## src/rtl/phase_sweep_sequencer_if.sv

```systemverilog
// Sweep-sequencer bus: sweep configuration, control pulses, stepper handshake and settled-point status.
// The master modport is the sequencer; the slave modport is the controller/stepper side.
interface phase_sweep_sequencer_if #(
    parameter int PHASE_WIDTH = 32,
    parameter int DWELL_WIDTH = 16
);
    logic signed [PHASE_WIDTH-1:0] cfg_start;
    logic signed [PHASE_WIDTH-1:0] cfg_stop;
    logic        [PHASE_WIDTH-1:0] cfg_step;
    logic        [DWELL_WIDTH-1:0] cfg_dwell;
    logic                          cfg_loop;
    logic                          start;
    logic                          abort;
    logic signed [PHASE_WIDTH-1:0] target;
    logic                          configure;
    logic                          configured;
    logic                          busy;
    logic                          point_valid;
    logic signed [PHASE_WIDTH-1:0] point_phase;
    logic                          done;
    logic                          aborted;
    logic                          error;

    modport master (
        input  cfg_start, cfg_stop, cfg_step, cfg_dwell, cfg_loop, start, abort, configured,
        output target, configure, busy, point_valid, point_phase, done, aborted, error
    );

    modport slave (
        output cfg_start, cfg_stop, cfg_step, cfg_dwell, cfg_loop, start, abort, configured,
        input  target, configure, busy, point_valid, point_phase, done, aborted, error
    );
endinterface

```

## src/rtl/phase_sweep_sequencer.sv

```systemverilog
// Steps the MMCM phase-shift stage through a sweep of absolute phase targets, dwelling at each
// point and flagging it settled for downstream trigger logic.
module phase_sweep_sequencer #(
    parameter int PHASE_WIDTH = 32,
    parameter int DWELL_WIDTH = 16
) (
    input  logic                   clk,
    input  logic                   rst,
    phase_sweep_sequencer_if.master sif
);
    // Two guard bits: cur (signed) plus a full-range unsigned step can exceed PHASE_WIDTH+1 bits.
    localparam int XW = PHASE_WIDTH + 2;

    typedef enum logic [2:0] {IDLE, ISSUE, WAIT_BUSY, WAIT_DONE, DWELL, ADVANCE} state_t;

    state_t                        state;
    logic signed [PHASE_WIDTH-1:0] start_q, stop_q, cur;
    logic        [PHASE_WIDTH-1:0] step_q;
    logic        [DWELL_WIDTH-1:0] dwell_q, cnt;
    logic                          loop_q, dir_up, abort_q;

    logic signed [XW-1:0]          cur_x, step_x, stop_x, sum_x;
    logic signed [PHASE_WIDTH-1:0] next_pt;
    logic                          abort_pend, at_stop;

    always_comb begin
        cur_x   = XW'(cur);
        stop_x  = XW'(stop_q);
        step_x  = {2'b00, step_q};
        sum_x   = dir_up ? (cur_x + step_x) : (cur_x - step_x);
        next_pt = sum_x[PHASE_WIDTH-1:0];
        // Clamping on overshoot of stop also catches signed overflow, since stop is in range.
        if (dir_up ? (sum_x > stop_x) : (sum_x < stop_x))
            next_pt = stop_q;
        abort_pend = abort_q | sif.abort;
        at_stop    = (cur == stop_q);
    end

    always_ff @(posedge clk) begin
        if (rst) begin
            state           <= IDLE;
            start_q         <= '0;
            stop_q          <= '0;
            step_q          <= '0;
            dwell_q         <= '0;
            loop_q          <= 1'b0;
            dir_up          <= 1'b1;
            cur             <= '0;
            cnt             <= '0;
            abort_q         <= 1'b0;
            sif.target      <= '0;
            sif.configure   <= 1'b0;
            sif.busy        <= 1'b0;
            sif.point_valid <= 1'b0;
            sif.point_phase <= '0;
            sif.done        <= 1'b0;
            sif.aborted     <= 1'b0;
            sif.error       <= 1'b0;
        end else begin
            sif.configure   <= 1'b0;
            sif.point_valid <= 1'b0;
            sif.done        <= 1'b0;
            sif.aborted     <= 1'b0;
            if (state != IDLE && sif.abort)
                abort_q <= 1'b1;

            case (state)
                IDLE: begin
                    if (sif.start) begin
                        start_q <= sif.cfg_start;
                        stop_q  <= sif.cfg_stop;
                        step_q  <= sif.cfg_step;
                        dwell_q <= sif.cfg_dwell;
                        loop_q  <= sif.cfg_loop;
                        abort_q <= 1'b0;
                        if (sif.cfg_step == '0) begin
                            sif.error <= 1'b1;
                        end else begin
                            sif.error     <= 1'b0;
                            cur           <= sif.cfg_start;
                            dir_up        <= (sif.cfg_stop >= sif.cfg_start);
                            sif.target    <= sif.cfg_start;
                            sif.configure <= 1'b1;
                            sif.busy      <= 1'b1;
                            state         <= ISSUE;
                        end
                    end
                end
                ISSUE: state <= WAIT_BUSY;
                // Only a fresh low on configured proves the stepper took this request.
                WAIT_BUSY: if (!sif.configured) state <= WAIT_DONE;
                WAIT_DONE: begin
                    if (sif.configured) begin
                        state <= DWELL;
                        cnt   <= dwell_q;
                        if (abort_pend) begin
                            sif.aborted <= 1'b1;
                        end else if (dwell_q == '0) begin
                            sif.point_valid <= 1'b1;
                            sif.point_phase <= cur;
                        end
                    end
                end
                DWELL: begin
                    if (sif.aborted) begin
                        state    <= IDLE;
                        sif.busy <= 1'b0;
                        abort_q  <= 1'b0;
                    end else if (cnt == '0) begin
                        state <= ADVANCE;
                        if (abort_pend) sif.aborted <= 1'b1;
                        else            sif.done    <= at_stop && !loop_q;
                    end else begin
                        cnt <= cnt - DWELL_WIDTH'(1);
                        // Registered pulse lands on the cycle the counter reads zero.
                        if (cnt == DWELL_WIDTH'(1) && !abort_pend) begin
                            sif.point_valid <= 1'b1;
                            sif.point_phase <= cur;
                        end
                    end
                end
                ADVANCE: begin
                    if (sif.aborted) begin
                        state    <= IDLE;
                        sif.busy <= 1'b0;
                        abort_q  <= 1'b0;
                    end else if (at_stop) begin
                        if (loop_q) begin
                            cur           <= start_q;
                            sif.target    <= start_q;
                            sif.configure <= 1'b1;
                            state         <= ISSUE;
                        end else begin
                            state    <= IDLE;
                            sif.busy <= 1'b0;
                            abort_q  <= 1'b0;
                        end
                    end else begin
                        cur           <= next_pt;
                        sif.target    <= next_pt;
                        sif.configure <= 1'b1;
                        state         <= ISSUE;
                    end
                end
                default: state <= IDLE;
            endcase
        end
    end
endmodule

```

## src/flat_wrapper.sv

```systemverilog
// flat-port wrapper written by rule: the top's interface ports become plain ports
module phase_sweep_sequencer_flat 
#(
    parameter int PHASE_WIDTH = 32,
    parameter int DWELL_WIDTH = 16
)
  (clk, rst, sif_cfg_start, sif_cfg_stop, sif_cfg_step, sif_cfg_dwell, sif_cfg_loop, sif_start, sif_abort, sif_configured, sif_target, sif_configure, sif_busy, sif_point_valid, sif_point_phase, sif_done, sif_aborted, sif_error);
  phase_sweep_sequencer_if #(.PHASE_WIDTH(PHASE_WIDTH), .DWELL_WIDTH(DWELL_WIDTH)) sif_i ();
  input  logic clk;
  input  logic rst;
  input wire logic [$bits(sif_i.cfg_start)-1:0] sif_cfg_start;
  input wire logic [$bits(sif_i.cfg_stop)-1:0] sif_cfg_stop;
  input wire logic [$bits(sif_i.cfg_step)-1:0] sif_cfg_step;
  input wire logic [$bits(sif_i.cfg_dwell)-1:0] sif_cfg_dwell;
  input wire logic [$bits(sif_i.cfg_loop)-1:0] sif_cfg_loop;
  input wire logic [$bits(sif_i.start)-1:0] sif_start;
  input wire logic [$bits(sif_i.abort)-1:0] sif_abort;
  input wire logic [$bits(sif_i.configured)-1:0] sif_configured;
  output wire logic [$bits(sif_i.target)-1:0] sif_target;
  output wire logic [$bits(sif_i.configure)-1:0] sif_configure;
  output wire logic [$bits(sif_i.busy)-1:0] sif_busy;
  output wire logic [$bits(sif_i.point_valid)-1:0] sif_point_valid;
  output wire logic [$bits(sif_i.point_phase)-1:0] sif_point_phase;
  output wire logic [$bits(sif_i.done)-1:0] sif_done;
  output wire logic [$bits(sif_i.aborted)-1:0] sif_aborted;
  output wire logic [$bits(sif_i.error)-1:0] sif_error;
  assign sif_i.cfg_start = sif_cfg_start;
  assign sif_i.cfg_stop = sif_cfg_stop;
  assign sif_i.cfg_step = sif_cfg_step;
  assign sif_i.cfg_dwell = sif_cfg_dwell;
  assign sif_i.cfg_loop = sif_cfg_loop;
  assign sif_i.start = sif_start;
  assign sif_i.abort = sif_abort;
  assign sif_i.configured = sif_configured;
  assign sif_target = sif_i.target;
  assign sif_configure = sif_i.configure;
  assign sif_busy = sif_i.busy;
  assign sif_point_valid = sif_i.point_valid;
  assign sif_point_phase = sif_i.point_phase;
  assign sif_done = sif_i.done;
  assign sif_aborted = sif_i.aborted;
  assign sif_error = sif_i.error;
  phase_sweep_sequencer #(.PHASE_WIDTH(PHASE_WIDTH), .DWELL_WIDTH(DWELL_WIDTH)) u_core (.clk(clk), .rst(rst), .sif(sif_i));
endmodule
```

## config.mk

```make
export PLATFORM = asap7
export DESIGN_NAME = phase_sweep_sequencer_flat
export DESIGN_NICKNAME = d
export VERILOG_FILES = /design/src/rtl/phase_sweep_sequencer_if.sv /design/src/rtl/phase_sweep_sequencer.sv /design/src/flat_wrapper.sv
export SDC_FILE = /design/constraint.sdc
export NUM_CORES = 1
export LEC_CHECK = 0
export BUFFER_PORTS_ARGS = -buffer_cell BUFx2_ASAP7_75t_R
export CORE_AREA = 1 1 24.7 24.9
export CORNER = BC
export CTS_CLUSTER_SIZE = 14
export DETAILED_ROUTE_END_ITERATION = 6
export DIE_AREA = 0 0 25.7 25.9
export PLACE_DENSITY = 0.63
export SLEW_MARGIN = 5
export SYNTH_ARGS = -nofsm -noshare
export SYNTH_HDL_FRONTEND = slang
export SYNTH_SLANG_ARGS = --single-unit
```

## constraint.sdc

```tcl
# times in ps, capacitances in fF
create_clock -name clk -period 830 [get_ports clk]
set_clock_uncertainty 5 [all_clocks]
set_input_delay 83 -clock clk [delete_from_list [all_inputs] [get_ports clk]]
set_output_delay 83 -clock clk [all_outputs]
set_load 5 [all_outputs]
```

## asap7_excerpts/config.mk

```make
# From asap7/config.mk (excerpt)
# The design's config.mk overrides what is set with ?=.
export DONT_USE_CELLS          = *x1p*_ASAP7* *xp*_ASAP7*
export DONT_USE_CELLS          += SDF* ICG*
export IO_PLACER_H             ?= M4
export IO_PLACER_V             ?= M5
export PLACE_DENSITY ?= 0.60
export MIN_ROUTING_LAYER       ?= M2
export MIN_CLK_ROUTING_LAYER   ?= M4
export MAX_ROUTING_LAYER       ?= M7
```

## asap7_excerpts/tech.lef

```lef
# From asap7/lef/asap7_tech_1x_201209.lef (excerpt)
LAYER M2
  TYPE ROUTING ;
  DIRECTION HORIZONTAL ;
  WIDTH 0.018 ;
  PITCH 0.045 0.036 ;
END M2
LAYER M3
  TYPE ROUTING ;
  DIRECTION VERTICAL ;
  PITCH 0.036 ;
  WIDTH 0.018 ;
END M3
LAYER M4
  TYPE ROUTING ;
  DIRECTION HORIZONTAL ;
  PITCH 0.048 ;
  WIDTH 0.024 ;
END M4
LAYER M5
  TYPE ROUTING ;
  DIRECTION VERTICAL ;
  PITCH 0.048 ;
  WIDTH 0.024 ;
END M5
LAYER M6
  TYPE ROUTING ;
  DIRECTION HORIZONTAL ;
  PITCH 0.064 ;
  WIDTH 0.032 ;
END M6
LAYER M7
  TYPE ROUTING ;
  DIRECTION VERTICAL ;
  PITCH 0.064 ;
  WIDTH 0.032 ;
  TYPE ROUTING ;
  DIRECTION VERTICAL ;
END M7
# From asap7/lef/asap7sc7p5t_28_R_1x_220121a.lef (excerpt)
SITE asap7sc7p5t
  CLASS CORE ;
  SIZE 0.054 BY 0.270 ;
END asap7sc7p5t
```

## asap7_excerpts/setRC.tcl

```tcl
# From asap7/setRC.tcl (excerpt)
# Resistance in kohm and capacitance in fF, per um of wire. Final timing uses extracted values instead.
set_layer_rc -layer M2 -resistance 4.62311E-02 -capacitance 1.84542E-01
set_layer_rc -layer M3 -resistance 3.63251E-02 -capacitance 1.53955E-01
set_layer_rc -layer M4 -resistance 2.03083E-02 -capacitance 1.89434E-01
set_layer_rc -layer M5 -resistance 1.93005E-02 -capacitance 1.71593E-01
set_layer_rc -layer M6 -resistance 1.18619E-02 -capacitance 1.76146E-01
set_layer_rc -layer M7 -resistance 1.25311E-02 -capacitance 1.47030E-01
set_wire_rc -signal -resistance 3.23151E-02 -capacitance 1.73323E-01
set_wire_rc -clock -resistance 5.13971E-02 -capacitance 1.44549E-01
```

## asap7_excerpts/cells.lib

```liberty
/* Excerpt of the cell library that the flow read, with its values unchanged. Cells: for some kinds
   of gate, the type with the most instances after synthesis (run 1). It also covers part of the
   worst setup path after layout (run 1). Some of that path's arcs have their delay table, with only
   the index points near the path's slews and loads. Where several tables fit an arc's edges, the
   slowest sets its delay; tables that set no delay on this path are left out. Units and nominal
   conditions, the same in each file, are given once. Everything else is left out. */
/* asap7/lib/NLDM/asap7sc7p5t_AO_RVT_FF_nldm_211120.lib.gz */
library (asap7sc7p5t_AO_RVT_FF_nldm_211120) {
  delay_model : table_lookup;
  capacitive_load_unit (1,ff);
  leakage_power_unit : "1pW";
  time_unit : "1ps";
  voltage_unit : "1V";
  nom_temperature : 0;
  nom_voltage : 0.77;
  operating_conditions (PVT_0P77V_0C) {
    process : 1;
    temperature : 0;
    voltage : 0.77;
  }
  lu_table_template (delay_template_7x7_x1) {
    variable_1 : input_net_transition;
    variable_2 : total_output_net_capacitance;
  }
  cell (AO21x1_ASAP7_75t_R) {
    area : 0.08748;
    leakage_power () {
      value : 82.0151;
    }
    pin (Y) {
      direction : output;
      function : "(A1 * A2) + (B)";
    }
    pin (A1) {
      direction : input;
      capacitance : 0.620008;
    }
    pin (A2) {
      direction : input;
      capacitance : 0.634173;
    }
    pin (B) {
      direction : input;
      capacitance : 0.634463;
    }
  }
  cell (AOI221x1_ASAP7_75t_R) {
    area : 0.20412;
    pin (Y) {
      direction : output;
      function : "(!A1 * !B1 * !C) + (!A1 * !B2 * !C) + (!A2 * !B1 * !C) + (!A2 * !B2 * !C)";
      timing () {
        related_pin : "B1";
        timing_sense : negative_unate;
        timing_type : combinational;
        when : "(A1 * !A2 * B2 * !C)";
        cell_fall (delay_template_7x7_x1) {
          index_1 ("10, 20, 40");
          index_2 ("1.44, 2.88");
          values ( \
            "14.72, 20.6556", \
            "17.6587, 23.5564", \
            "22.4711, 29.4039" \
          );
        }
      }
    }
    pin (A1) {
      direction : input;
      capacitance : 0.975663;
    }
    pin (A2) {
      direction : input;
      capacitance : 0.929709;
    }
    pin (B1) {
      direction : input;
      capacitance : 0.978058;
    }
    pin (B2) {
      direction : input;
      capacitance : 0.937198;
    }
    pin (C) {
      direction : input;
      capacitance : 0.953341;
    }
  }
}
/* asap7/lib/NLDM/asap7sc7p5t_INVBUF_RVT_FF_nldm_220122.lib.gz */
library (asap7sc7p5t_INVBUF_RVT_FF_nldm_211120) {
  cell (INVx1_ASAP7_75t_R) {
    area : 0.04374;
    leakage_power () {
      value : 32.6162;
    }
    pin (Y) {
      direction : output;
      function : "!A";
    }
    pin (A) {
      direction : input;
      capacitance : 0.683716;
    }
  }
}
/* asap7/lib/NLDM/asap7sc7p5t_OA_RVT_FF_nldm_211120.lib.gz */
library (asap7sc7p5t_OA_RVT_FF_nldm_211120) {
  lu_table_template (delay_template_7x7_x1) {
    variable_1 : input_net_transition;
    variable_2 : total_output_net_capacitance;
  }
  cell (OA211x2_ASAP7_75t_R) {
    area : 0.11664;
    leakage_power () {
      value : 109.87;
    }
    pin (Y) {
      direction : output;
      function : "(A1 * B * C) + (A2 * B * C)";
      timing () {
        related_pin : "A2";
        timing_sense : positive_unate;
        timing_type : combinational;
        cell_rise (delay_template_7x7_x1) {
          index_1 ("40, 80, 160, 320");
          index_2 ("1.44, 2.88");
          values ( \
            "27.1119, 30.025", \
            "32.6219, 35.5712", \
            "39.4536, 42.5448", \
            "46.9793, 50.5688" \
          );
        }
      }
    }
    pin (A1) {
      direction : input;
      capacitance : 0.541166;
    }
    pin (A2) {
      direction : input;
      capacitance : 0.570419;
    }
    pin (B) {
      direction : input;
      capacitance : 0.437017;
    }
    pin (C) {
      direction : input;
      capacitance : 0.447261;
    }
  }
}
/* asap7/lib/NLDM/asap7sc7p5t_SIMPLE_RVT_FF_nldm_211120.lib.gz */
library (asap7sc7p5t_SIMPLE_RVT_FF_nldm_250407) {
  lu_table_template (delay_template_7x7) {
    variable_1 : input_net_transition;
    variable_2 : total_output_net_capacitance;
  }
  cell (AND2x4_ASAP7_75t_R) {
    area : 0.1458;
    pin (Y) {
      direction : output;
      function : "(A * B)";
      timing () {
        related_pin : "B";
        timing_sense : positive_unate;
        timing_type : combinational;
        cell_fall (delay_template_7x7) {
          index_1 ("40, 80");
          index_2 ("2.88, 5.76");
          values ( \
            "22.8465, 25.1844", \
            "29.4255, 31.9446" \
          );
        }
      }
    }
    pin (A) {
      direction : input;
      capacitance : 1.12829;
    }
    pin (B) {
      direction : input;
      capacitance : 1.0873;
    }
  }
  cell (MAJx2_ASAP7_75t_R) {
    area : 0.13122;
    pin (Y) {
      direction : output;
      function : "(A * B) + (A * C) + (B * C)";
      timing () {
        related_pin : "C";
        timing_sense : positive_unate;
        timing_type : combinational;
        when : "(!A * B)";
        cell_fall (delay_template_7x7) {
          index_1 ("5, 10");
          index_2 ("1.44, 2.88");
          values ( \
            "19.4787, 22.0238", \
            "20.8327, 23.3755" \
          );
        }
      }
    }
    pin (A) {
      direction : input;
      capacitance : 0.660089;
    }
    pin (B) {
      direction : input;
      capacitance : 1.2507;
    }
    pin (C) {
      direction : input;
      capacitance : 1.07706;
    }
  }
  cell (XNOR2x2_ASAP7_75t_R) {
    area : 0.16038;
    pin (Y) {
      direction : output;
      function : "(A * B) + (!A * !B)";
      timing () {
        related_pin : "B";
        timing_sense : negative_unate;
        timing_type : combinational;
        when : "!A";
        cell_fall (delay_template_7x7) {
          index_1 ("5, 10, 20");
          index_2 ("1.44, 2.88, 5.76");
          values ( \
            "24.56, 27.1547, 31.4057", \
            "25.7601, 28.3497, 32.6001", \
            "27.6704, 30.2613, 34.5213" \
          );
        }
      }
    }
    pin (A) {
      direction : input;
      capacitance : 1.08224;
    }
    pin (B) {
      direction : input;
      capacitance : 1.01434;
    }
  }
}
/* asap7/lib/NLDM/asap7sc7p5t_SEQ_RVT_FF_nldm_220123.lib */
library (asap7sc7p5t_SEQ_RVT_FF_nldm_220123) {
  cell (DFFHQNx1_ASAP7_75t_R) {
    area : 0.2916;
    leakage_power () {
      value : 150.698;
    }
    pin (QN) {
      direction : output;
      function : "IQN";
    }
    pin (CLK) {
      direction : input;
      capacitance : 0.52201;
    }
    pin (D) {
      direction : input;
      capacitance : 0.62135;
    }
    ff (IQN,IQNN) {
      clocked_on : "CLK";
      next_state : "!D";
    }
  }
}
```

Word level (Yosys, flattened, before mapping)

Cells that the tools add are included.

Flip-flop bits (word level): 204
Input port bits: 118
Output and inout bits: 70
Word-level logic and storage cells: 133

Add/sub/neg operators: 3
Order comparisons: 3
Eq/ne operators: 22
Muxes and demuxes: 63
Bitwise gates (word level): 4
Reduce and logical (&&, ||, !) cells: 21

Operator list:

| operator                | count |
|---|---|
| $mux W32                | 12 |
| $pmux W32 S2            | 2 |
| $mux W16                | 3 |
| $add A32 B33 Y34        | 1 |
| $gt A34 B32 Y1          | 1 |
| $lt A34 B32 Y1          | 1 |
| $mux W34                | 1 |
| $sub A32 B33 Y34        | 1 |
| $eq A32 B32 Y1          | 1 |
| $ge A32 B32 Y1          | 1 |
| $logic_not A16 Y1       | 2 |
| $logic_not A32 Y1       | 1 |
| $pmux W16 S2            | 1 |
| $mux W1                 | 31 |
| $mux W3                 | 7 |
| $pmux W3 S6             | 1 |
| $eq A16 B1 Y1 const B   | 1 |
| $ne A2 B2 Y1 const B    | 8 |
| $sub A16 B1 Y16 const B | 1 |
| $reduce_and A5 Y1       | 2 |
| $reduce_and A7 Y1       | 1 |
| $eq A3 B2 Y1 const B    | 2 |
| $eq A3 B3 Y1 const B    | 2 |
| $ne A2 B1 Y1 const B    | 3 |
| 17 further kinds        | 29 |

Longest topological paths before layout

Gate-level depths: netlist (run 1).

Depth in word-level cells: 8
Gate-level depth with buffers: 31
Gate-level depth less buffers: 27

Worst setup path after synthesis (run 1)

OpenSTA, ideal clock, no wires.

Kind: reg2reg
Start point: reg u_core.dir_up
End point: reg u_core.sif.target[21] (netlist name)
Setup time: 15.2 ps
Arrival time: 673.9 ps
Required time: 809.8 ps
Slack: 135.9 ps
Stages on the path, launching flop included: 32
Buffers on the path: 5
Period minus slack after synthesis: 694.1 ps
Path through: DFFHQNx1 > BUFx2 > BUFx2 > BUFx2 > AND2x2 > XNOR2x2 > FAx1 > OR2x2 > OA31x2 > OA21x2 > OA21x2 > OA22x2 > OAI22x1 > AOI211x1 > AND2x4 > MAJx2 > MAJx2 > INVx1 > FAx1 > INVx1 > OR4x1 > AO21x1 > NAND2x1 > OA211x2 > AND4x1 > AOI221x1 > AO21x2 > BUFx4f > BUFx6f > AO21x1 > OA211x2 > OAI21x1

Cells in the longest elaborated chain, start to end: 7
Elaborated cells between the ends (all ways): 8
Those cells by class: order compare: 2; mux: 6

Ends and longest elaborated chain:

| item                                                    | line                         | RTL |
|---|---|---|
| from (decl)                                             | phase_sweep_sequencer.sv:20  | `logic loop_q, dir_up, abort_q;` |
| from (signal assigned)                                  | phase_sweep_sequencer.sv:81  | `dir_up <= (sif.cfg_stop >= sif.cfg_start);` |
| $mux W34                                                | phase_sweep_sequencer.sv:30  | `sum_x = dir_up ? (cur_x + step_x) : (cur_x - step_x);` |
| $lt A34 B32 Y1 / $gt A34 B32 Y1 (equally long branches) | phase_sweep_sequencer.sv:33  | `if (dir_up ? (sum_x > stop_x) : (sum_x < stop_x))` |
| $mux W1                                                 | phase_sweep_sequencer.sv:33  |  |
| $mux W32 *                                              | phase_sweep_sequencer.sv:33  |  |
| $mux W32 *                                              | phase_sweep_sequencer.sv:127 | `end else if (at_stop) begin` |
| $mux W32 *                                              | phase_sweep_sequencer.sv:123 | `if (sif.aborted) begin` |
| $pmux W32 S2 *                                          | phase_sweep_sequencer.sv:67  | `case (state)` |

Every way passes the cells marked *; elsewhere a longest branch is shown, timed or not. The select of a mux whose other input is x is not followed.
A chain may end at the register's enable or synchronous reset.

Worst setup path in the final report (run 1)

Start point: reg u_core.step_q[7]
End point: reg u_core.sif.target[1] (netlist name)

Cells in the longest elaborated chain, start to end: 8
Elaborated cells between the ends (all ways): 10
Those cells by class: add/sub: 2; order compare: 2; mux: 6

Ends and longest elaborated chain:

| item                                                        | line                         | RTL |
|---|---|---|
| from (decl)                                                 | phase_sweep_sequencer.sv:18  | `logic [PHASE_WIDTH-1:0] step_q;` |
| from (signal assigned)                                      | phase_sweep_sequencer.sv:72  | `step_q <= sif.cfg_step;` |
| $sub A32 B33 Y34 / $add A32 B33 Y34 (equally long branches) | phase_sweep_sequencer.sv:30  |  |
| $mux W34 *                                                  | phase_sweep_sequencer.sv:30  |  |
| $lt A34 B32 Y1 / $gt A34 B32 Y1 (equally long branches)     | phase_sweep_sequencer.sv:33  |  |
| $mux W1 *                                                   | phase_sweep_sequencer.sv:33  |  |
| $mux W32 *                                                  | phase_sweep_sequencer.sv:33  |  |
| $mux W32 *                                                  | phase_sweep_sequencer.sv:127 |  |
| $mux W32 *                                                  | phase_sweep_sequencer.sv:123 |  |
| $pmux W32 S2 *                                              | phase_sweep_sequencer.sv:67  |  |

Marked as above.

Use of the excerpt's cells after synthesis (run 1)

Cells by type:

| cell type        | count | area of all instances (µm²) |
|---|---|---|
| OA211x2          | 210   | 24.494 |
| DFFHQNx1         | 204   | 59.486 |
| AO21x1           | 201   | 17.583 |
| INVx1            | 191   | 8.354 |
| XNOR2x2          | 89    | 14.274 |
| MAJx2            | 36    | 4.724 |
| AOI221x1         | 6     | 1.225 |
| AND2x4           | 3     | 0.437 |
| other types (46) | 1123  | 123.493 |
| total            | 2063  | 254.071 |

Cell delays on the worst setup path of the routed design (run 1)

Extracted parasitics: loads include the wires, and delays are computed at the effective capacitance, not at the whole load.

Kind: reg2reg
Launch clock arrival: 71.7 ps

Arcs:

| cell type      | timing arc | transitions  | input wire delay (ps) | slew at the input (ps) | fanout | load (fF) | arc delay (ps) | arrival at the output (ps) |
|---|---|---|---|---|---|---|---|---|
| DFFHQNx1       | CLK to QN  | rise to fall | 0.0                   | 12.5                   | 10     | 8.55      | 59.5           | 131.1 |
| AND4x1         | D to Y     | fall to fall | 0.4                   | 53.8                   | 9      | 9.80      | 43.7           | 175.3 |
| NAND2x1        | B to Y     | fall to rise | 1.8                   | 55.0                   | 11     | 10.49     | 48.0           | 225.1 |
| OA31x2         | A1 to Y    | rise to rise | 3.1                   | 76.4                   | 2      | 2.23      | 39.1           | 267.3 |
| XNOR2x2        | B to Y     | rise to fall | 0.1                   | 13.2                   | 2      | 2.17      | 27.6           | 295.1 |
| XNOR2x2        | B to Y     | fall to rise | 0.2                   | 11.3                   | 10     | 9.01      | 32.0           | 327.2 |
| AND4x2         | D to Y     | rise to rise | 1.4                   | 33.5                   | 6      | 6.06      | 37.9           | 366.5 |
| AND4x1         | C to Y     | rise to rise | 0.7                   | 27.5                   | 1      | 1.11      | 25.8           | 393.1 |
| AOI211x1       | A2 to Y    | rise to fall | 0.1                   | 12.9                   | 3      | 3.37      | 24.6           | 417.8 |
| AND2x4         | B to Y     | fall to fall | 0.4                   | 40.2                   | 3      | 3.47      | 23.3           | 441.4 |
| MAJx2          | C to Y     | fall to fall | 0.2                   | 9.0                    | 1      | 1.55      | 20.7           | 462.3 |
| MAJx2          | B to Y     | fall to fall | 0.2                   | 10.0                   | 1      | 0.79      | 20.8           | 483.3 |
| [2 not listed] | -          | -            | -                     | -                      | -      | -         | -              | - |
| FAx1           | CON to SN  | fall to rise | 0.0                   | 60.9                   | 2      | 1.58      | 25.3           | 549.4 |
| INVx1          | A to Y     | rise to fall | 0.1                   | 43.0                   | 3      | 2.14      | 16.0           | 565.5 |
| OR4x1          | C to Y     | fall to fall | 0.1                   | 20.7                   | 1      | 0.73      | 27.8           | 593.4 |
| AO21x1         | B to Y     | fall to fall | 0.0                   | 10.7                   | 2      | 1.79      | 19.3           | 612.8 |
| NAND2x1        | A to Y     | fall to rise | 0.1                   | 12.9                   | 1      | 0.83      | 10.5           | 623.4 |
| OA211x2        | A1 to Y    | rise to rise | 0.1                   | 11.3                   | 4      | 2.98      | 24.0           | 647.5 |
| AND4x1         | A to Y     | rise to rise | 0.1                   | 14.8                   | 3      | 2.74      | 28.6           | 676.2 |
| AOI221x1       | B1 to Y    | rise to fall | 0.3                   | 22.7                   | 2      | 2.07      | 20.9           | 697.4 |
| AO21x2         | A1 to Y    | fall to fall | 0.1                   | 29.8                   | 2      | 2.16      | 25.7           | 723.2 |
| NAND2x1        | A to Y     | fall to rise | 0.3                   | 10.6                   | 24     | 21.46     | 59.3           | 782.7 |
| OA211x2        | A2 to Y    | rise to rise | 13.7                  | 148.4                  | 1      | 0.90      | 37.3           | 833.7 |
| OA211x2        | A1 to Y    | rise to rise | 0.1                   | 11.9                   | 1      | 0.77      | 20.0           | 853.9 |

Arrival time: 853.9 ps
Required time: 883.9 ps
Slack: 30.0 ps

==> flow_summary.rst, run 1 <==
.. list-table::
   :header-rows: 1

   * - Metric
     - Value
   * - Cells after DPL
     - 2277
   * - Post-CTS setup buffer count
     - 0
   * - Maximum buffer depth of the clock tree
     - 3
   * - Antenna Nets Post-Route
     - 0
   * - Final Hold Viols
     - 0
   * - Final Critical Period
     - 800 ps
   * - Gate family responsible for the most delay along the worst path
     - simple AND/OR/NAND/NOR gates
   * - Final worst-path setup slack
     - 30.0 ps
   * - Setup crit start kind
     - register
   * - Post-Layout Cell Count
     - 2298
   * - Longest individual stage delay on the worst path
     - 59 ps
   * - Overall overflow remaining after global route
     - 0
   * - Mapped Cells
     - 2063
   * - Antenna fix cells
     - 0
   * - Leak pwr
     - 179 nW
   * - Total of warnings raised by yosys
     - 1
   * - IO buf count
     - 187
   * - Number of global-route vias before repair
     - 18288
   * - Capturing element type of the critical path
     - register
   * - Fraction of power consumed by the clock network
     - 0.091
   * - CP Max Fanout
     - 24
   * - Floorplan die area
     - 666 µm²
   * - Number of clock buffers inserted by TritonCTS
     - 18
   * - Class of the tightest hold or removal check
     - input port to register
   * - Slew Limit Fails
     - 0
   * - Switching share of total power
     - 0.458
   * - Beginning of the worst hold path
     - sif_cfg_step[10]
   * - Top flip-flop cell by instance count after synthesis
     - DFFHQNx1_ASAP7_75t_R
   * - Fraction of layout cells with a size suffix above 1
     - 0.408
   * - Data arrival time of the critical path
     - 854 ps
   * - Cells along the critical path
     - AND4x1 -> NAND2x1 -> OA31x2 -> XNOR2x2 -> XNOR2x2 -> AND4x2 -> AND4x1 -> AOI211x1 -> AND2x4 -> MAJx2 -> MAJx2 -> INVx1 -> FAx1 -> INVx1 -> OR4x1 -> AO21x1 -> NAND2x1 -> OA211x2 -> AND4x1 -> AOI221x1 -> AO21x2 -> NAND2x1 -> OA211x2 -> OA211x2
   * - Clock sink count
     - 204
   * - Maximum level of the CTS H-tree
     - 1
   * - Fraction of the yosys area taken by sequential cells
     - 0.234
   * - HPWL after detailed placement
     - 5420 µm
   * - Slowest stage cell on the critical path
     - DFFHQNx1_ASAP7_75t_R
   * - Post-DR wirelength/cell
     - 3.09 µm
   * - Final period utilization
     - 0.964
   * - Distinct cell type count after synthesis
     - 54
   * - DRC violation count after routing
     - 0
   * - Number of vias after detailed routing
     - 20362
   * - Overall fraction of global-route tracks in use
     - 0.123
   * - Required time of the worst setup path
     - 884 ps
   * - Count of buffering cells on the critical path with inverters included
     - 2
   * - Syn-to-layout area delta
     - 5.28%
   * - Global-route wire length before repair
     - 10400 µm
   * - Internal cell power
     - 2.08 mW
   * - Die span in y
     - 25.9 µm
   * - Share of power burned in combinational logic
     - 0.718
   * - Worst Setup Path Type
     - register to register
   * - Maximum number of pins on one net before global-route repair
     - 164
   * - Area post-placement
     - 261 µm²
   * - First-pass iteration count of the detailed router
     - 5
   * - Endpoint of the worst-slack reg-to-reg timing path
     - u_core.sif.target[1]$_SDFFE_PP0P_
   * - Sum Neg Setup Slack
     - 0 ps
   * - Post-synthesis area per instance
     - 0.123 µm²
   * - Switching power of the nets
     - 1.76 mW
   * - Post-Syn Nets
     - 2183
   * - Post-synthesis sequential element count
     - 204
   * - Post-route cell area
     - 267 µm²
   * - Share of synthesized registers carrying an async set or reset
     - 0
   * - RSZ-0062 raised after global routing
     - no
   * - Worst-case hold path end point
     - u_core.step_q[10]$_SDFFE_PP0P_
   * - Number of cells on the worst reg-to-reg path
     - 24
   * - Post-DR vias/cell
     - 8.86
   * - Clock root buffer
     - BUFx8_ASAP7_75t_R
   * - R2R Setup Slk
     - 30 ps
   * - Worst IR Drop VDD
     - 0.00389 V
   * - Origin of the critical flop-to-flop path
     - u_core.step_q[7]$_SDFFE_PP0P_
   * - Starting density of the core
     - 0.452
   * - X dimension of the die
     - 25.7 µm
   * - Final net count
     - 2241
   * - Syn Std Cell Area
     - 254 µm²
   * - Clock-pin slew on the worst setup and hold paths
     - 13 ps
   * - Number of failing setup endpoints in the final timing report
     - 0
   * - Slew headroom
     - 0.268
   * - Number of gates resized after cts
     - 0
   * - Pre-CTS worst setup slack
     - 48.4 ps
   * - Highest achievable clock rate
     - 1250 MHz
   * - Filler cells
     - 2908
   * - TritonCTS clock tree
     - built
   * - Total power draw
     - 3.84 mW
   * - Sum of routed wire length over all layers
     - 7100 µm
   * - Flop pwr share
     - 0.191
   * - PD cells
     - 14400 nW/µm²
   * - Slew at the pin closest to its max-slew limit
     - 234 ps
   * - Routability congestion estimate from global placement
     - 0.620
   * - # rows
     - 88
   * - Number of DRC markers in iteration 0
     - 516
   * - Number of max-cap violations
     - 0
   * - Clock latency reported for the late side of the worst-skew pair
     - 72 ps
   * - IO Pins
     - 188
   * - Number of cells on the worst hold path
     - 2
   * - Total core area
     - 562 µm²
   * - Result of the run
     - finished, final reports clean
   * - Number of buffers inserted by hold repair at cts
     - 0
## state kept, by name, summed over array words and instances (netlist names)
name,flops
u_core.sif.point_phase,32
u_core.sif.target,32
u_core.start_q,32
u_core.step_q,32
u_core.stop_q,32
u_core.cnt,16
u_core.dwell_q,16
u_core.state,3
u_core.abort_q,1
u_core.dir_up,1
u_core.loop_q,1
u_core.sif.aborted,1
u_core.sif.busy,1
u_core.sif.configure,1
u_core.sif.done,1
u_core.sif.error,1
u_core.sif.point_valid,1
## cell usage after synthesis (all sizes together) (3+ instances only)
| cell | instances | area (µm²) |
|---|---|---|
| AOI21 | 34 | 3.97 |
| MAJ | 36 | 4.72 |
| AO211 | 16 | 3.73 |
| OR5 | 15 | 1.75 |
| AO32 | 8 | 0.933 |
| OA31 | 17 | 3.72 |
| OR2 | 33 | 2.89 |
| OAI21 | 50 | 5.83 |
| AOI221 | 6 | 1.22 |
| AO22 | 13 | 1.71 |
| OAI22 | 6 | 0.875 |
| XOR2 | 48 | 7.71 |
| OA21 | 67 | 6.84 |
| AND3 | 66 | 6.04 |
| OA222 | 3 | 0.525 |
| NAND2 | 156 | 13.6 |
| AO21 | 203 | 17.8 |
| AO221 | 26 | 3.79 |
| OR4 | 35 | 3.57 |
| OA22 | 7 | 1.02 |
| AND5 | 15 | 2.10 |
| AO33 | 3 | 0.437 |
| NOR3 | 8 | 1.28 |
| NOR2 | 60 | 5.42 |
| OA211 | 210 | 24.5 |
| NAND3 | 14 | 2.25 |
| INV | 193 | 8.47 |
| XNOR2 | 91 | 14.6 |
| DFFHQN | 204 | 59.5 |
| AOI211 | 23 | 4.02 |
| AOI22 | 25 | 3.65 |
| AND4 | 67 | 6.88 |
| AND2 | 72 | 6.47 |
| OR3 | 46 | 4.07 |
| BUF | 165 | 13.2 |
| AO31 | 16 | 3.73 |
## cell type report
class / instances / area [µm²] / share of cell area
multi-input cells: 1501 / 173 / 0.647
flip-flops and latches: 204 / 59.5 / 0.222
repair buffers: 203 / 15.3 / 0.0571
inverters: 193 / 8.49 / 0.0317
clock buffers: 20 / 5.80 / 0.0217
well taps: 176 / 5.13 / 0.0192
clock inverters: 1 / 0.379 / 0.00142
## worst register-to-register path: cells and delay by family, from the launching register on
family,cells,stage delay [ps]
AOI/OAI and AO/OA,8,228
buffers and inverters,2,25
and+or+nand+nor,9,310
xor gates and xnor gates,2,60
DFF,1,59
adders and majority gates,3,99
## metal layers
metal,GRT usage,share of wire,vias to the layer above,wire length [µm]
M6,0,0,2,0
M1,-,-,7580,-
M7,0,0.00084,-,6
M3,0.273,0.52,1297,3690
M4,0.0304,0.093,193,658
M2,0.263,0.35,11286,2500
M5,0.0275,0.035,4,247
## worst max-delay path by stage
stage	from	endpoint	depth (start not counted)
after floorplan	u_core.dir_up$_SDFFE_PP1P_	u_core.sif.target[21]$_SDFFE_PP0P_	31
after global placement	u_core.step_q[7]$_SDFFE_PP0P_	u_core.sif.target[1]$_SDFFE_PP0P_	24
after detailed placement	u_core.step_q[7]$_SDFFE_PP0P_	u_core.sif.target[1]$_SDFFE_PP0P_	24
after CTS	u_core.step_q[7]$_SDFFE_PP0P_	u_core.sif.target[1]$_SDFFE_PP0P_	24
after global routing	u_core.step_q[7]$_SDFFE_PP0P_	u_core.sif.target[1]$_SDFFE_PP0P_	24
final	u_core.step_q[7]$_SDFFE_PP0P_	u_core.sif.target[1]$_SDFFE_PP0P_	24
## power groups by stage
stage	clock (mW)	sequential (mW)	combinational [mW]
6_report	0.349	0.734	2.76
4_1_cts	0.352	0.734	2.74
2_1_floorplan	0	0.654	2.56
5_1_grt	0.363	0.742	2.85
3_5_place_dp	0	0.745	2.73
3_3_place_gp	0	0.744	2.72
## cells by family after synthesis
kind of cell | Yosys count | synth area share
XOR/XNOR | 139 | 0.0879
AND/OR/NAND/NOR | 587 | 0.222
flip-flops | 204 | 0.234
buffers and inverters | 358 | 0.0854
adder cells (fa/ha/maj) | 38 | 0.0202
AO/OA/AOI/OAI | 737 | 0.350
## placed cells by master, fill, tap and decap left out, types with 43 or more instances in the layout
cell	n
DFFHQNx1_ASAP7_75t_R	204
XOR2x2_ASAP7_75t_R	47
NOR2x1_ASAP7_75t_R	57
OA21x2_ASAP7_75t_R	67
NAND2x1_ASAP7_75t_R	155
AND4x1_ASAP7_75t_R	64
OA211x2_ASAP7_75t_R	210
OAI21x1_ASAP7_75t_R	50
AO21x1_ASAP7_75t_R	201
AND3x1_ASAP7_75t_R	62
INVx1_ASAP7_75t_R	190
XNOR2x2_ASAP7_75t_R	89
AND2x2_ASAP7_75t_R	69
BUFx2_ASAP7_75t_R	187
OR3x1_ASAP7_75t_R	43
## per-stage QoR
stage | hold slack, ps | util
3_5_place_dp | 36.8 | 0.465
3_3_place_gp | 35.9 | 0.465
4_1_cts | 23.8 | 0.476
2_1_floorplan | 34.2 | -
6_report | 27.1 | 0.476
5_1_grt | 24.4 | 0.476
(Power assumes the default switching activity.)
==> run 2: changes to the inputs <==
- clock period: 830 -> 855 ps (I/O delays scaled with it)
==> run 2 against run 1 <==
Effect of this change:
- global-route usage is essentially flat
- die area is the same
- non-clock buffer count shrank 2
- combinational power shrank 3%
- routed wire length shrank 0.21%
- largest cell class unchanged
==> flow_summary.rst, run 2 (same netlist as run 1, synthesis figures left out) <==
.. list-table::
   :header-rows: 1

   * - Metric
     - Value
   * - Maximum buffer depth of the clock tree
     - 3 (unchanged)
   * - Clock latency reported for the late side of the worst-skew pair
     - 70 ps (-2 ps)
   * - Slew Limit Fails
     - 0 (unchanged)
   * - Data arrival time of the critical path
     - 860 ps (+6 ps)
   * - Global-route wire length before repair
     - 10400 µm (about the same)
   * - Routability congestion estimate from global placement
     - 0.612 (-1.2%)
   * - X dimension of the die
     - 25.7 µm (unchanged)
   * - Final Critical Period
     - 805 ps (+4.83 ps)
   * - Longest individual stage delay on the worst path
     - 63 ps (+4 ps)
   * - Number of cells on the worst reg-to-reg path
     - 24 (unchanged)
   * - Leak pwr
     - 179 nW (-0.11%)
   * - Overall overflow remaining after global route
     - 0 (unchanged)
   * - Most used cells in the layout excluding fill and tap cells
     - OA211x2_ASAP7_75t_R, DFFHQNx1_ASAP7_75t_R, AO21x1_ASAP7_75t_R, INVx1_ASAP7_75t_R, BUFx2_ASAP7_75t_R
   * - Slew at the pin closest to its max-slew limit
     - 250 ps (+16.1 ps)
   * - Slew headroom
     - 0.218 (-0.0504)
   * - Setup crit start kind
     - register
   * - Clock sink count
     - 204 (unchanged)
   * - Post-CTS setup buffer count
     - 0 (unchanged)
   * - Combined area of the multi-input logic cells
     - 173 µm² (unchanged)
   * - DRC violation count after routing
     - 0 (unchanged)
   * - CP Max Fanout
     - 24 (unchanged)
   * - Fraction of layout cells with a size suffix above 1
     - 0.407 (-0.000559)
   * - Total power draw
     - 3.73 mW (-2.9%)
   * - Sum of routed wire length over all layers
     - 7090 µm (-0.21%)
   * - Maximum level of the CTS H-tree
     - 1 (unchanged)
   * - Capturing element type of the critical path
     - register
   * - Number of clock buffers inserted by TritonCTS
     - 18 (unchanged)
   * - Result of the run
     - finished, final reports clean
   * - Total core area
     - 562 µm² (unchanged)
   * - Gate family responsible for the most delay along the worst path
     - simple AND/OR/NAND/NOR gates
   * - Number of buffers inserted by hold repair at cts
     - 0 (unchanged)
   * - Filler cells
     - 2965 (+2.0%)
   * - WP depth
     - 24 (unchanged)
   * - Final net count
     - 2239 (-0.089%)
   * - Number of global-route vias before repair
     - 18248 (-0.22%)
   * - Class of the tightest hold or removal check
     - input port to register
   * - Overall fraction of global-route tracks in use
     - 0.123 (about the same)
   * - Clock root buffer
     - BUFx8_ASAP7_75t_R
   * - PD cells
     - 14000 nW/µm² (-2.8%)
   * - HPWL after detailed placement
     - 5390 µm (-0.54%)
   * - Maximum number of pins on one net before global-route repair
     - 164 (unchanged)
   * - TritonCTS clock tree
     - built
   * - IO Pins
     - 188 (unchanged)
   * - First-pass iteration count of the detailed router
     - 4 (-1)
   * - Syn-to-layout area delta
     - 5.21% (about the same)
   * - Number of max-cap violations
     - 0 (unchanged)
   * - Area used by sequential logic in the layout
     - 59.5 µm² (unchanged)
   * - Post-DR wirelength/cell
     - 3.09 µm (-0.12%)
   * - Number of gates resized after cts
     - 0 (unchanged)
   * - IO buf count
     - 187 (unchanged)
   * - Final period utilization
     - 0.941 (-0.0225)
   * - Antenna Nets Post-Route
     - 0 (unchanged)
   * - Number of failing setup endpoints in the final timing report
     - 0 (unchanged)
   * - Slowest stage cell on the critical path
     - NAND2x1_ASAP7_75t_R
   * - Worst Setup Path Type
     - register to register
   * - Required time of the worst setup path
     - 910 ps (+26 ps)
   * - Count of buffering cells on the critical path with inverters included
     - 2 (unchanged)
   * - Clock-pin slew on the worst setup and hold paths
     - 10 ps (-2 ps)
   * - Worst IR Drop VDD
     - 0.00507 V (+30%)
   * - Most frequent standard cell in the layout excluding fill and tap cells
     - OA211x2_ASAP7_75t_R
   * - Highest achievable clock rate
     - 1240 MHz (-0.60%)
   * - # rows
     - 88 (unchanged)
   * - Final Hold Viols
     - 0 (unchanged)
   * - Floorplan die area
     - 666 µm² (unchanged)
   * - Die span in y
     - 25.9 µm (unchanged)
   * - Sum Neg Setup Slack
     - 0 ps (unchanged)
   * - RSZ-0062 raised after global routing
     - no
   * - Number of vias after detailed routing
     - 20225 (-0.67%)
   * - Number of cells on the worst hold path
     - 3 (+1)
   * - Antenna fix cells
     - 0 (unchanged)
   * - Number of DRC markers in iteration 0
     - 553 (+7.2%)
   * - Cells along the critical path
     - AND4x2 -> NAND2x1 -> OA31x2 -> XNOR2x2 -> XNOR2x2 -> AND4x2 -> AND4x1 -> AOI211x1 -> AND2x4 -> MAJx2 -> MAJx2 -> INVx1 -> FAx1 -> INVx1 -> OR4x1 -> AO21x1 -> NAND2x1 -> OA211x2 -> AND4x1 -> AOI221x1 -> AO21x2 -> NAND2x1 -> OA211x2 -> OA211x2
   * - Starting density of the core
     - 0.452 (unchanged)
   * - Post-DR vias/cell
     - 8.81 (-0.59%)
==> run 2: cell count changes in the layout (fill, tap and decap cells not counted), sizes merged <==
cell  before  now
BUF      223  221
==> run 2: worst register-to-register path, stage by stage, from the launching register on <==
cell	delay (ps)
DFFHQNx1_ASAP7_75t_R	59
AND4x2_ASAP7_75t_R	47
NAND2x1_ASAP7_75t_R	64
OA31x2_ASAP7_75t_R	43
XNOR2x2_ASAP7_75t_R	28
XNOR2x2_ASAP7_75t_R	32
AND4x2_ASAP7_75t_R	39
AND4x1_ASAP7_75t_R	26
AOI211x1_ASAP7_75t_R	25
AND2x4_ASAP7_75t_R	24
MAJx2_ASAP7_75t_R	21
MAJx2_ASAP7_75t_R	21
INVx1_ASAP7_75t_R	9
FAx1_ASAP7_75t_R	55
INVx1_ASAP7_75t_R	16
OR4x1_ASAP7_75t_R	28
AO21x1_ASAP7_75t_R	20
NAND2x1_ASAP7_75t_R	10
OA211x2_ASAP7_75t_R	24
AND4x1_ASAP7_75t_R	28
AOI221x1_ASAP7_75t_R	21
AO21x2_ASAP7_75t_R	25
NAND2x1_ASAP7_75t_R	64
OA211x2_ASAP7_75t_R	45
OA211x2_ASAP7_75t_R	20
==> run 2: worst paths after layout <==
| path | start | to | slack [ps] |
|---|---|---|---|
| min | sif_cfg_start[9] | u_core.sif.target[9]$_SDFFE_PP0P_ | 30 |
| max reg2reg | u_core.step_q[1]$_SDFFE_PP0P_ | u_core.sif.target[1]$_SDFFE_PP0P_ | 50 |
| min reg2reg | u_core.sif.error$_SDFFE_PP0P_ | u_core.sif.error$_SDFFE_PP0P_ | 37 |
| max | u_core.step_q[1]$_SDFFE_PP0P_ | u_core.sif.target[1]$_SDFFE_PP0P_ | 50 |
==> run 2: stage by stage <==
step                hold slack (ps)  worst slack, ps  cell area (µm²)  instances  utilization
floorplan                      34.2              161              254       2063            -
global placement               36.1             70.0              261       2275        0.465
detailed placement             35.8             63.4              261       2275        0.465
CTS                            26.0             66.2              267       2296        0.476
global route                   27.1             30.8              267       2296        0.476
finish                         29.5             50.1              267       2296        0.476
==> run 2: final cells by class <==
cell class                      instances  share of cell area
Clock buffer                           20              0.0217
Multi-Input combinational cell       1501               0.647
Inverter                              193              0.0317
Clock inverter                          1             0.00142
Tap cell                              176              0.0192
Timing Repair Buffer                  201              0.0565
Sequential cell                       204               0.223
==> run 2: routing by layer <==
layer  vias up  part of all wire  GRT usage  wire length (µm)
M2       11250              0.36      0.268              2550
M6           4                 0          0                 0
M3        1221              0.52      0.275              3680
M4         170             0.090     0.0254               635
M1        7576                 -          -                 -
M5           4             0.031     0.0236               219
M7           -                 0          0                 0
==> run 2: report_power, final <==
group,internal [mW],switching (mW),total (mW)
logic,1.27,1.40,2.67
registers,0.547,0.169,0.717
clock network,0.194,0.146,0.340
total,2.02,1.71,3.73
